<file path="src/rtl/serial_comp_ctrl.sv">
// Sequencer sharing one external 2-bit comparator slice across a WIDTH-bit operand pair.
// Digits are scanned MSB-first; the scan stops at the first unequal digit.
module serial_comp_ctrl #(
   parameter int unsigned WIDTH = 8
) (
   input  logic             clk,
   input  logic             rst,
   input  logic             start,
   input  logic [WIDTH-1:0] a,
   input  logic [WIDTH-1:0] b,
   output logic             busy,
   output logic             done,
   output logic             lt,
   output logic             gt,
   output logic             eq,
   output logic             err,
   output logic [1:0]       cmp_x,
   output logic [1:0]       cmp_y,
   input  logic             cmp_xly,
   input  logic             cmp_xgy,
   input  logic             cmp_xey
);

   localparam int unsigned NDIG = WIDTH / 2;
   localparam int unsigned IW   = (NDIG > 1) ? $clog2(NDIG) : 1;

   typedef enum logic [1:0] {StIdle, StScan, StDone} state_e;

   state_e          state_q;
   logic [WIDTH-1:0] a_q, b_q;
   logic [IW-1:0]    idx_q;
   logic [WIDTH-1:0] a_sh, b_sh;
   logic             onehot;

   assign a_sh = a_q >> {idx_q, 1'b0};
   assign b_sh = b_q >> {idx_q, 1'b0};

   // The slice is only driven while scanning; otherwise it sees zeros.
   always_comb begin
      cmp_x = 2'b00;
      cmp_y = 2'b00;
      if (state_q == StScan) begin
         cmp_x = a_sh[1:0];
         cmp_y = b_sh[1:0];
      end
   end

   always_comb begin
      onehot = 1'b0;
      case ({cmp_xly, cmp_xgy, cmp_xey})
         3'b100, 3'b010, 3'b001: onehot = 1'b1;
         default:                onehot = 1'b0;
      endcase
   end

   always_ff @(posedge clk) begin
      if (rst) begin
         state_q <= StIdle;
         a_q     <= '0;
         b_q     <= '0;
         idx_q   <= '0;
         busy    <= 1'b0;
         done    <= 1'b0;
         lt      <= 1'b0;
         gt      <= 1'b0;
         eq      <= 1'b0;
         err     <= 1'b0;
      end else begin
         case (state_q)
            StIdle: begin
               done <= 1'b0;
               if (start) begin
                  a_q     <= a;
                  b_q     <= b;
                  idx_q   <= IW'(NDIG - 1);
                  lt      <= 1'b0;
                  gt      <= 1'b0;
                  eq      <= 1'b0;
                  err     <= 1'b0;
                  busy    <= 1'b1;
                  state_q <= StScan;
               end
            end
            StScan: begin
               if (!onehot) begin
                  err     <= 1'b1;
                  done    <= 1'b1;
                  state_q <= StDone;
               end else if (cmp_xgy) begin
                  gt      <= 1'b1;
                  done    <= 1'b1;
                  state_q <= StDone;
               end else if (cmp_xly) begin
                  lt      <= 1'b1;
                  done    <= 1'b1;
                  state_q <= StDone;
               end else if (idx_q == '0) begin
                  eq      <= 1'b1;
                  done    <= 1'b1;
                  state_q <= StDone;
               end else begin
                  idx_q <= idx_q - 1'b1;
               end
            end
            StDone: begin
               done    <= 1'b0;
               busy    <= 1'b0;
               state_q <= StIdle;
            end
            default: begin
               done    <= 1'b0;
               busy    <= 1'b0;
               state_q <= StIdle;
            end
         endcase
      end
   end

endmodule

</file>
<file path="config.mk">
export PLATFORM = asap7
export DESIGN_NAME = serial_comp_ctrl
export DESIGN_NICKNAME = d
export VERILOG_FILES = /design/src/rtl/serial_comp_ctrl.sv
export SDC_FILE = /design/constraint.sdc
export NUM_CORES = 1
export LEC_CHECK = 0
export ABC_AREA = 1
export BUFFER_PORTS_ARGS = -buffer_cell BUFx2_ASAP7_75t_R
export CORE_MARGIN = 1
export CORE_UTILIZATION = 45
export CORNER = WC
export DETAILED_ROUTE_END_ITERATION = 6
export PLACE_DENSITY = 0.76
export SETUP_SLACK_MARGIN = 50.0
export SYNTH_ARGS = -nofsm -noshare
export SYNTH_HDL_FRONTEND = slang
export SYNTH_SLANG_ARGS = --single-unit
</file>
<file path="constraint.sdc">
# times in ps, capacitances in fF
create_clock -name clk -period 690 [get_ports clk]
set_clock_uncertainty 10 [all_clocks]
set_input_delay 207 -clock clk [delete_from_list [all_inputs] [get_ports clk]]
set_output_delay 207 -clock clk [all_outputs]
set_load 0.5 [all_outputs]
</file>
* Word level (Yosys, flattened, before mapping)
Cells that the tools add are included.
Storage, ports and cells: flip-flop bits (word level) 26, latch bits 0, memory bits (writable) 0, ROM bits 0, output and inout bits 10, memories kept 0
Operators by class: add/sub/neg operators 1, multipliers 0, div/mod/pow operators 0, $lt $le $gt $ge 0, equal/unequal tests 15, shift operators 2, muxes and demuxes 35, bitwise operators 1, reduce and logical (&&, ||, !) cells 13
Operator list (number):
- $mux 2 | 12
- $mux 1 | 16
- $ne 2x2->1 const B | 8
- $shr 8x3->2 | 2
- $reduce_and 6->1 | 2
- $pmux 1 s2 | 5
- $pmux 2 s2 | 2
- $reduce_and 2->1 | 3
- $ne 5x4->1 const B | 1
- $reduce_and 5->1 | 1
- $logic_not 2->1 | 2
- $ne 4x1->1 const B | 1
- $reduce_and 4->1 | 1
- $eq 3x1->1 const B | 1
- $eq 3x2->1 const B | 1
- $eq 3x3->1 const B | 1
- $reduce_and 3->1 | 1
- $reduce_or 3->1 | 1
- $eq 2x1->1 const B | 1
- $ne 2x1->1 const B | 1
- $reduce_bool 2->1 | 1
- $reduce_or 2->1 | 1
- $sub 2x1->2 const B | 1
- $not 1->1 | 1

* Depth between registers and ports, before layout
Gate-level depths: netlist of the first run.
word-level depth 6, gate-level depth with buffers 8

* Least setup slack after synthesis of the first run
No wires, ideal clock.
kind register to output, from reg idx_q[1], to out cmp_x[0], data arrival time 228.8 ps, path slack 244.2 ps, stages on the path, launching flop included 5, buffers on the path 0, cells stage by stage DFFHQNx1 > INVx1 > AO21x1 > AO21x1 > AOI21x1
Between the ends: longest elaborated chain between the ends 2
Ends and longest elaborated chain:
- start, declared | line 31 | logic [IW-1:0] idx_q;
- start signal, assigned | line 75 | idx_q <= IW'(NDIG - 1);
- start signal, assigned | line 102 | idx_q <= idx_q - 1'b1;
- $shr 8x3->2 | line 35 | assign a_sh = a_q >> {idx_q, 1'b0};
- $mux 2 | line 42 | if (state_q == StScan) begin
- end, declared | line 17 | output logic [1:0] cmp_x,
Every way passes these cells.

* Final worst setup path of the first run
from reg idx_q[1], to out cmp_y[0]
Between the ends: longest elaborated chain between the ends 2
Ends and longest elaborated chain:
- $shr 8x3->2 | line 36 | assign b_sh = b_q >> {idx_q, 1'b0};
- $mux 2 | line 42
- end, declared | line 18 | output logic [1:0] cmp_y,
Every way passes these cells.

==> flow_metrics.env, run 1 <==
export IMPL_powerDensity_nw_per_um2=3290
export IMPL_grt_ovfl_total=0
export IMPL_dr_wl_m4_um=39
export IMPL_fp_dieArea_um2=80.8
export IMPL_setup_viol=0
export IMPL_cts_hold_buf=0
export IMPL_tns_ps=0
export IMPL_finalMaxSlewViolations=0
export IMPL_yosys_cell_types_count=25
export IMPL_viasPerCell=5.77
export IMPL_ios=32
export IMPL_vias=1322
export IMPL_first_global_vias=1271
export IMPL_rsz0062_at_grt="false"
export IMPL_outcome="completed"
export IMPL_synth_seq_cells=26
export IMPL_routed_wl_um=320
export IMPL_die_x_um=8.99
export IMPL_seq_power_share_pct=54.4
export IMPL_pwr_share_clk_pct=20.9
export IMPL_yosys_warnings=1
export IMPL_place_congestion=0.512
export IMPL_yosysSeqAreaShare_pct=34.5
export IMPL_grt_pass1_wl_um=543
export IMPL_syn_area_per_cell_um2=0.131
export IMPL_insertion_delay_ps=74
export IMPL_n_fill_cell=259
export IMPL_combPwrFrac_pct=24.7
export IMPL_ir_worst_vdd_mv=0.783
export IMPL_clkTransAtPathRegs_ps=66
export IMPL_dpl_hpwl_um=239
export IMPL_critical_path_arrival_ps=373
export IMPL_seq_area_um2=7.58
export IMPL_wl_per_cell_um=1.40
export IMPL_dr_pass1_iters=3
export IMPL_start_util_pct=47.1
export IMPL_drtIter0Drc=36
export IMPL_syn_num_nets=190
export IMPL_cts_root_buf="BUFx2"
export IMPL_cts_tree="done"
export IMPL_drive_gt1_share_pct=36.9
export IMPL_swShare_pct=28.7
export IMPL_max_cap_violations=0
export IMPL_cp_start_kind="register"
export IMPL_portBuffers=31
export IMPL_min_path_type="reg2reg"
export IMPL_worstSetupPathType="reg2out"
export IMPL_htree_levels=1
export IMPL_clk_path_buf_depth=2
export IMPL_final_min_clock_period_ps=590
export IMPL_power_uw=75.3
export IMPL_diodes=0
export IMPL_synthToLayoutAreaGrowth_pct=4.05
export IMPL_grt_max_degree=35
export IMPL_synthCells=168
export IMPL_syn_cell_area_um2=22.0
export IMPL_fmax_mhz=1690
export IMPL_tightestPinTransition_ps=208
export IMPL_switchingPower_uw=21.6
export IMPL_fp_dieH_um=8.99
export IMPL_cp_required_ps=473
export IMPL_crit_path_max_fanout=6
export IMPL_cts_buffers=3
export IMPL_m3_length_um=136
export IMPL_multi_input_area_um2=10.2
export IMPL_cts_resized=0
export IMPL_nNetsFinal=202
export IMPL_coreArea_um2=46.7
export IMPL_cts_sinks=26
export IMPL_cts_setup_buffers=0
export IMPL_finalHoldViolCount=0
export IMPL_fin_crit_sh_pct=85.5
export IMPL_relSlewSlack_pct=34.9
export IMPL_wl_m2_um=135
export IMPL_antenna_left=0
export IMPL_endpoint_kind="output port"
export IMPL_num_rows=25
export IMPL_power_leakage_nw=243
export IMPL_p_int_uw=53.4
export IMPL_track_usage_pct=5.28
export IMPL_route_detailed_drc=0
metal layers:
metal | vias up | track usage [%] | part of all wire [%]
M3 | 62 | 9.11 | 43
M2 | 690 | 12.5 | 42
M5 | 0 | 1.10 | 2.8
M4 | 11 | 3.10 | 12
M7 | - | 0 | 0
M1 | 559 | - | -
M6 | 0 | 0 | 0
cells by family (layout without fill, tap and decap cells):
group                     count (synthesis)  in the layout  synth area share (%)
buffers and inverters                    44             55                  19.1
DFF                                      26             26                  34.5
xor gates and xnor gates                  1              1                 0.730
and+or+nand+nor                          44             44                  19.8
AOI/OAI and AO/OA                        53             53                  25.8
flip-flops by register name, indices dropped and copies added, names as in the netlist:
register,cells
b_q,8
busy,1
err,1
lt,1
a_q,8
idx_q,2
gt,1
state_q,2
done,1
eq,1
final cells by class:
cell class	count	share of cell area (%)
well taps	50	6.38
clock buffers	4	1.47
repair buffers	32	10.2
flip-flops and latches	26	33.2
multi-input cells	98	44.6
inverters	19	4.21
Yosys cell counts (all sizes together):
master / n / area, um2
NAND2: 25 / 2.30
AOI211: 1 / 0.175
XNOR2: 1 / 0.160
AO21: 19 / 1.66
INV: 19 / 0.962
NOR3: 1 / 0.160
BUF: 25 / 3.24
OAI21: 5 / 0.583
OA211: 17 / 1.98
AND2: 5 / 0.437
NAND3: 2 / 0.321
NOR2: 7 / 0.671
AOI21: 10 / 1.17
DFFHQN: 26 / 7.58
AND3: 4 / 0.467
OA21: 1 / 0.102
power groups by stage:
| stage | clock, mW | sequential (mW) | combinational (mW) |
|---|---|---|---|
| after floorplan | 0 | 0.0418 | 0.0206 |
| after global placement | 0 | 0.0424 | 0.0186 |
| after detailed placement | 0 | 0.0424 | 0.0186 |
| after CTS | 0.0160 | 0.0410 | 0.0187 |
| after global routing | 0.0169 | 0.0412 | 0.0198 |
| final | 0.0157 | 0.0410 | 0.0186 |
final timing paths:
| kind | start | endpoint | slack, ps | depth (start not counted) |
|---|---|---|---|---|
| setup / recovery | idx_q[1]$_SDFFE_PP0P_ | cmp_y[0] | 100 | 5 |
| hold / removal | gt$_SDFFE_PP0P_ | gt$_SDFFE_PP0P_ | 67 | 1 |
| setup reg to reg | state_q[1]$_SDFFE_PP0P_ | idx_q[0]$_SDFFE_PP0P_ | 302 | 7 |
| hold reg to reg | gt$_SDFFE_PP0P_ | gt$_SDFFE_PP0P_ | 67 | 1 |
per-stage QoR:
stage          util (%)  instance area [um2]  hold slack (ps)  setup slack, ps  instances
2_1_floorplan         -                 22.0             66.1              244        168
3_3_place_gp       48.3                 22.5             68.6              199        225
3_5_place_dp       48.3                 22.5             69.2              192        225
4_1_cts            49.0                 22.9             67.8             95.6        229
5_1_grt            49.0                 22.9             71.3             79.3        229
6_report           49.0                 22.9             66.8              100        229
cells in the final DEF, fill, tap and decap left out, drive strengths merged:
cell | netlist | routed
XNOR2 | 1 | 1
NAND2 | 25 | 25
BUF | 25 | 36
DFFHQN | 26 | 26
INV | 19 | 19
NAND3 | 2 | 2
OA21 | 1 | 1
OA211 | 17 | 17
AND3 | 4 | 4
AO21 | 19 | 19
NOR3 | 1 | 1
OAI21 | 5 | 5
NOR2 | 7 | 7
AOI21 | 10 | 10
AOI211 | 1 | 1
AND2 | 5 | 5
worst max-delay path, stage by stage (launching register included):
cell and delay (ps):
DFFHQNx1 117, INVx1 52, AO21x1 43, AO21x1 37, AOI21x1 18, BUFx2 32
Power figures use the tool's default switching activity.
==> run 2, diff against run 1 <==
Settings changed: CORE_UTILIZATION 45 to 50, PLACE_DENSITY 0.76 to 0.82.
==> flow_metrics.env, run 2 (synthesis gave the netlist of run 1 again) <==
export IMPL_drive_gt1_share_pct=37.6
export IMPL_first_global_vias=1277
export IMPL_min_path_type="reg2reg"
export IMPL_num_rows=24
export IMPL_dpl_hpwl_um=229
export IMPL_tns_ps=0
export IMPL_route_detailed_drc=0
export IMPL_p_int_uw=51.9
export IMPL_track_usage_pct=5.27
export IMPL_fp_dieH_um=8.63
export IMPL_dr_pass1_iters=2
export IMPL_timing_rr_start="state_q[1]$_SDFFE_PP0P_"
export IMPL_timing_rr_end="idx_q[0]$_SDFFE_PP0P_"
export IMPL_combPwrFrac_pct=24.4
export IMPL_portBuffers=31
export IMPL_final_cells=226
export IMPL_endpoint_kind="output port"
export IMPL_tightestPinTransition_ps=209
export IMPL_powerDensity_nw_per_um2=3260
export IMPL_viasPerCell=5.79
export IMPL_cts_buffers=3
export IMPL_finalMaxSlewViolations=0
export IMPL_cp_required_ps=473
export IMPL_ios=32
export IMPL_power_leakage_nw=242
export IMPL_rsz0062_at_grt="false"
export IMPL_antenna_left=0
export IMPL_fin_crit_sh_pct=87.3
export IMPL_top_regs="a_q: 8 flops, b_q: 8 flops"
export IMPL_layout_common_cells="BUFx2 (34), DFFHQNx1 (25), NAND2x1 (23)"
export IMPL_r2r_slack_ps=305
export IMPL_placedCellCount=222
export IMPL_switchingPower_uw=21.9
export IMPL_insertion_delay_ps=75
export IMPL_htree_levels=1
export IMPL_cts_setup_buffers=0
export IMPL_critical_path_arrival_ps=385
export IMPL_outcome="completed"
export IMPL_ir_worst_vdd_mv=0.813
export IMPL_crit_path_max_fanout=12
export IMPL_hold_path_depth=1
export IMPL_finalHoldViolCount=0
export IMPL_drtIter0Drc=40
export IMPL_grt_pass1_wl_um=526
export IMPL_synthToLayoutAreaGrowth_pct=3.38
export IMPL_clkTransAtPathRegs_ps=69
export IMPL_nNetsFinal=201
export IMPL_diodes=0
export IMPL_swShare_pct=29.6
export IMPL_fp_dieArea_um2=74.5
export IMPL_grt_max_degree=35
export IMPL_setup_viol=0
export IMPL_cp_start_kind="register"
export IMPL_grt_ovfl_total=0
export IMPL_final_common_cell="BUFx2"
export IMPL_pwr_share_clk_pct=19.7
export IMPL_clk_path_buf_depth=2
export IMPL_start_util_pct=51.5
export IMPL_holdPathEnd="gt$_SDFFE_PP0P_"
export IMPL_vias=1309
export IMPL_max_cap_violations=0
export IMPL_wl_per_cell_um=1.36
export IMPL_fmax_mhz=1660
export IMPL_worstSetupPathType="reg2out"
export IMPL_seq_power_share_pct=55.9
export IMPL_coreArea_um2=42.7
export IMPL_min_from="gt$_SDFFE_PP0P_"
export IMPL_routed_wl_um=308
export IMPL_die_x_um=8.63
export IMPL_reg2reg_depth=7
export IMPL_cts_root_buf="BUFx2"
export IMPL_place_congestion=0.492
export IMPL_cts_tree="done"
export IMPL_cts_sinks=26
export IMPL_final_min_clock_period_ps=602
export IMPL_relSlewSlack_pct=34.7
run 2: cell types whose count changed in the layout (fill, tap and decap cells not counted):
| cell | previous run | this run |
|---|---|---|
| INVx3 | 1 | 2 |
| DFFHQNx1 | 26 | 25 |
| BUFx2 | 35 | 34 |
| INVx2 | 0 | 1 |
| BUFx4f | 1 | 0 |
| DFFHQNx2 | 0 | 1 |
| INVx1 | 17 | 16 |
run 2: through the flow:
stage,power (mW),setup WS [ps],instance area (um2),hold WS (ps),utilization (%)
finish,0.0741,87.9,22.7,66.5,53.2
global route,0.0765,72.5,22.7,70.9,53.2
CTS,0.0745,64.7,22.7,67.3,53.2
detailed placement,0.0608,130,22.4,69.0,52.5
global placement,0.0607,133,22.4,68.2,52.5
floorplan,0.0624,244,22.0,66.1,-
run 2: what timing repair did:
| item | 4_1_cts | 5_1_grt |
|---|---|---|
| hold endpoints to repair | 0 | 0 |
| resized for setup | 1 | 1 |
| setup endpoints to repair | 4 | 1 |
| hold buffers | 0 | 0 |
run 2: layout make-up:
class                   instances  area [um2]
fillers                       246        20.0
multi-input cells              98        10.2
flip-flops and latches         26        7.60
repair buffers                 31        2.26
well taps                      48        1.40
inverters                      19       0.977
clock buffers                   3       0.219
clock inverters                 1      0.0729
run 2: worst max-delay path by stage:
stage / start / endpoint / slack [ps]
after floorplan: idx_q[1]$_SDFFE_PP0P_ / cmp_x[0] / 244
after global placement: idx_q[0]$_SDFFE_PP0P_ / cmp_y[0] / 133
after detailed placement: idx_q[0]$_SDFFE_PP0P_ / cmp_y[0] / 130
after CTS: idx_q[0]$_SDFFE_PP0P_ / cmp_y[1] / 65
after global routing: idx_q[1]$_SDFFE_PP0P_ / cmp_y[0] / 73
final: idx_q[0]$_SDFFE_PP0P_ / cmp_y[1] / 88
run 2: per-layer routing:
metal	vias up	global-route usage (%)	wire length, um
M6	0	0	0
M3	57	10.2	136
M2	679	11.1	133
M4	16	2.40	23
M7	-	0	0
M1	557	-	-
M5	0	1.94	14
run 2: power by group through the flow:
stage / Sequential [mW] / Clock [mW] / Combinational, mW
2_1_floorplan: 0.0418 / 0 / 0.0206
3_3_place_gp: 0.0427 / 0 / 0.0179
3_5_place_dp: 0.0427 / 0 / 0.0181
4_1_cts: 0.0414 / 0.0149 / 0.0182
5_1_grt: 0.0416 / 0.0158 / 0.0190
6_report: 0.0414 / 0.0146 / 0.0180
run 2: critical path: stages (launching register included):
cell and delay (ps):
DFFHQNx2 134, INVx2 46, AO21x1 42, AO21x1 35, AOI21x1 18, BUFx2 32
==> run 3, diff against run 2 <==
Settings changed: ABC_AREA 1 to 0, PLACE_DENSITY 0.82 to 0.83.
==> flow_metrics.env, run 3 <==
export IMPL_final_min_clock_period_ps=598
export IMPL_endpoint_kind="output port"
export IMPL_place_area_um2=21.0
export IMPL_fmax_mhz=1670
export IMPL_m3_length_um=153
export IMPL_max_cap_violations=0
export IMPL_tightestPinTransition_ps=194
export IMPL_grt_use_m4_pct=3.24
export IMPL_dp_slack_ps=154
export IMPL_dr_wl_m4_um=31
export IMPL_stdcell_area_um2=21.3
export IMPL_ios=32
export IMPL_ir_worst_vdd_mv=1.10
export IMPL_timing_final_ws_setup_ps=91.6
export IMPL_synthToLayoutAreaGrowth_pct=4.28
export IMPL_grt_ovfl_total=0
export IMPL_synth_most_common_cell="OA211x2"
export IMPL_finalHoldViolCount=0
export IMPL_portBuffers=31
export IMPL_cts_tree="done"
export IMPL_yosys_cell_types_count=25
export IMPL_critical_path_arrival_ps=381
export IMPL_cts_sinks=26
export IMPL_route_detailed_drc=0
export IMPL_power_leakage_nw=242
export IMPL_relSlewSlack_pct=39.4
export IMPL_m3_usage_pct=12.0
export IMPL_nNetsFinal=189
export IMPL_utilization_pct=54.4
export IMPL_rsz0062_at_grt="false"
export IMPL_cts_buffers=3
export IMPL_synth_top_cell_by_area="DFFHQNx1"
export IMPL_final_common_cell="BUFx2"
export IMPL_start_util_pct=52.1
export IMPL_use_m2_pct=12.0
export IMPL_grt_max_degree=28
export IMPL_n_fill_cell=222
export IMPL_diodes=0
export IMPL_placedCellCount=208
export IMPL_ys_top_cells_by_area="DFFHQNx1 (37%), OA211x2 (17%), NAND2x1 (8.6%)"
export IMPL_die_x_um=8.40
export IMPL_yosysSeqAreaShare_pct=37.1
export IMPL_dpl_hpwl_um=241
export IMPL_layout_common_cells="BUFx2 (34), OA211x2 (29), DFFHQNx1 (25)"
export IMPL_synthCells=158
export IMPL_min_path_type="reg2reg"
export IMPL_fp_dieH_um=8.40
export IMPL_p_int_uw=52.8
export IMPL_path_cells="INVx1, OA211x2, OA21x2, BUFx2"
export IMPL_final_cells=212
export IMPL_async_reset_ff_share_pct=0
export IMPL_busiest_layer="M2"
export IMPL_tns_ps=0
export IMPL_wl_per_cell_um=1.50
export IMPL_hold_slack_ps=70.4
export IMPL_switchingPower_uw=19.2
export IMPL_wl_m2_um=114
export IMPL_cp_start_kind="register"
export IMPL_synth_seq_cells=26
export IMPL_reg2reg_depth=3
export IMPL_clk_path_buf_depth=2
export IMPL_critical_path_top_delay_family="flip-flops"
export IMPL_fin_crit_sh_pct=86.7
export IMPL_outcome="completed"
export IMPL_slowest_stage="DFFHQNx1"
export IMPL_ys_top_cells_by_count="OA211x2 (29), DFFHQNx1 (26), INVx1 (20), NAND2x1 (20), BUFx2 (13)"
export IMPL_viasPerCell=5.97
export IMPL_first_global_vias=1317
export IMPL_finalMaxSlewViolations=0
export IMPL_powerDensity_nw_per_um2=3380
export IMPL_hold_path_depth=1
export IMPL_drtIter0Drc=11
export IMPL_track_usage_pct=6.01
export IMPL_max_stage_delay_ps=113
export IMPL_drive_gt1_share_pct=54.2
export IMPL_pwr_share_clk_pct=22.2
export IMPL_swShare_pct=26.6
export IMPL_power_uw=72.2
export IMPL_syn_cell_area_um2=20.5
export IMPL_seq_power_share_pct=56.7
export IMPL_combPwrFrac_pct=21.2
export IMPL_fp_dieArea_um2=70.5
export IMPL_crit_path_max_fanout=8
export IMPL_cp_num_cells=4
export IMPL_dr_pass1_iters=3
export IMPL_num_rows=23
export IMPL_yosysTopAreaCellShare_pct=37.1
export IMPL_cts_root_buf="BUFx2"
export IMPL_setup_viol=0
export IMPL_syn_area_per_cell_um2=0.129
export IMPL_routed_wl_um=317
export IMPL_htree_levels=1
export IMPL_antenna_left=0
export IMPL_worstSetupPathType="reg2out"
export IMPL_worst_path_buf_inv=2
export IMPL_syn_num_nets=180
export IMPL_grt_pass1_wl_um=537
export IMPL_yosys_warnings=1
export IMPL_cts_setup_buffers=0
export IMPL_insertion_delay_ps=76
export IMPL_top_regs="a_q: 8 flops, b_q: 8 flops"
export IMPL_cp_required_ps=473
export IMPL_ys_flop_type="DFFHQNx1"
export IMPL_coreArea_um2=39.2
export IMPL_vias=1265
export IMPL_clkTransAtPathRegs_ps=69
export IMPL_place_congestion=0.495
[run 3: changes by cell type in the layout (fill, tap and decap cells not counted), moves of 2 or more]
cell	delta
OR2x2	+8
INVx1	+4
NAND2x1	-3
NOR2x1	-5
AOI21x1	-8
OA21x2	+6
NAND3x1	-2
OAI21x1	-5
OA211x2	+12
AO21x1	-16
NAND2x2	-2
OR4x2	+2
AND3x1	-2
INVx3	-2
[run 3: cells by family (layout without fill, tap and decap cells)]
kind of cell              Yosys count  count (layout)  share of synthesized area, %
AOI/OAI and AO/OA                  42              42                          23.3
xor gates and xnor gates            1               1                         0.784
and+or+nand+nor                    41              41                          19.1
buffers and inverters              48              56                          19.7
DFF                                26              26                          37.1
[run 3: what timing repair did]
item	4_1_cts	5_1_grt
resized for setup	0	1
setup endpoints to repair	0	4
hold buffers	0	0
[run 3: routing by layer]
layer  share of wire (%)  up-vias
M3                    48       56
M2                    36      666
M5                   5.4        0
M7                     0        -
M6                     0        0
M1                     -      525
M4                   9.8       18
[run 3: area by class of cell]
cell class / count / area (um2) / share of cell area, %
multi-input cells: 84 / 8.84 / 41.4
repair buffers: 31 / 2.26 / 10.6
well taps: 46 / 1.34 / 6.29
clock buffers: 4 / 0.335 / 1.57
flip-flops and latches: 26 / 7.60 / 35.6
inverters: 21 / 0.962 / 4.51
[run 3: power by group through the flow]
stage | Sequential [mW] | Clock [mW] | Combinational [mW]
4_1_cts | 0.0409 | 0.0162 | 0.0154
6_report | 0.0409 | 0.0160 | 0.0153
5_1_grt | 0.0412 | 0.0170 | 0.0162
3_5_place_dp | 0.0423 | 0 | 0.0153
2_1_floorplan | 0.0413 | 0 | 0.0177
3_3_place_gp | 0.0422 | 0 | 0.0150
[run 3: final timing paths]
| path | to | slack (ps) | from |
|---|---|---|---|
| min | lt$_SDFFE_PP0P_ | 70 | lt$_SDFFE_PP0P_ |
| min reg2reg | lt$_SDFFE_PP0P_ | 70 | lt$_SDFFE_PP0P_ |
| max | cmp_x[1] | 92 | idx_q[0]$_SDFFE_PP0P_ |
| max reg2reg | b_q[7]$_SDFFE_PP0P_ | 316 | state_q[1]$_SDFFE_PP0P_ |
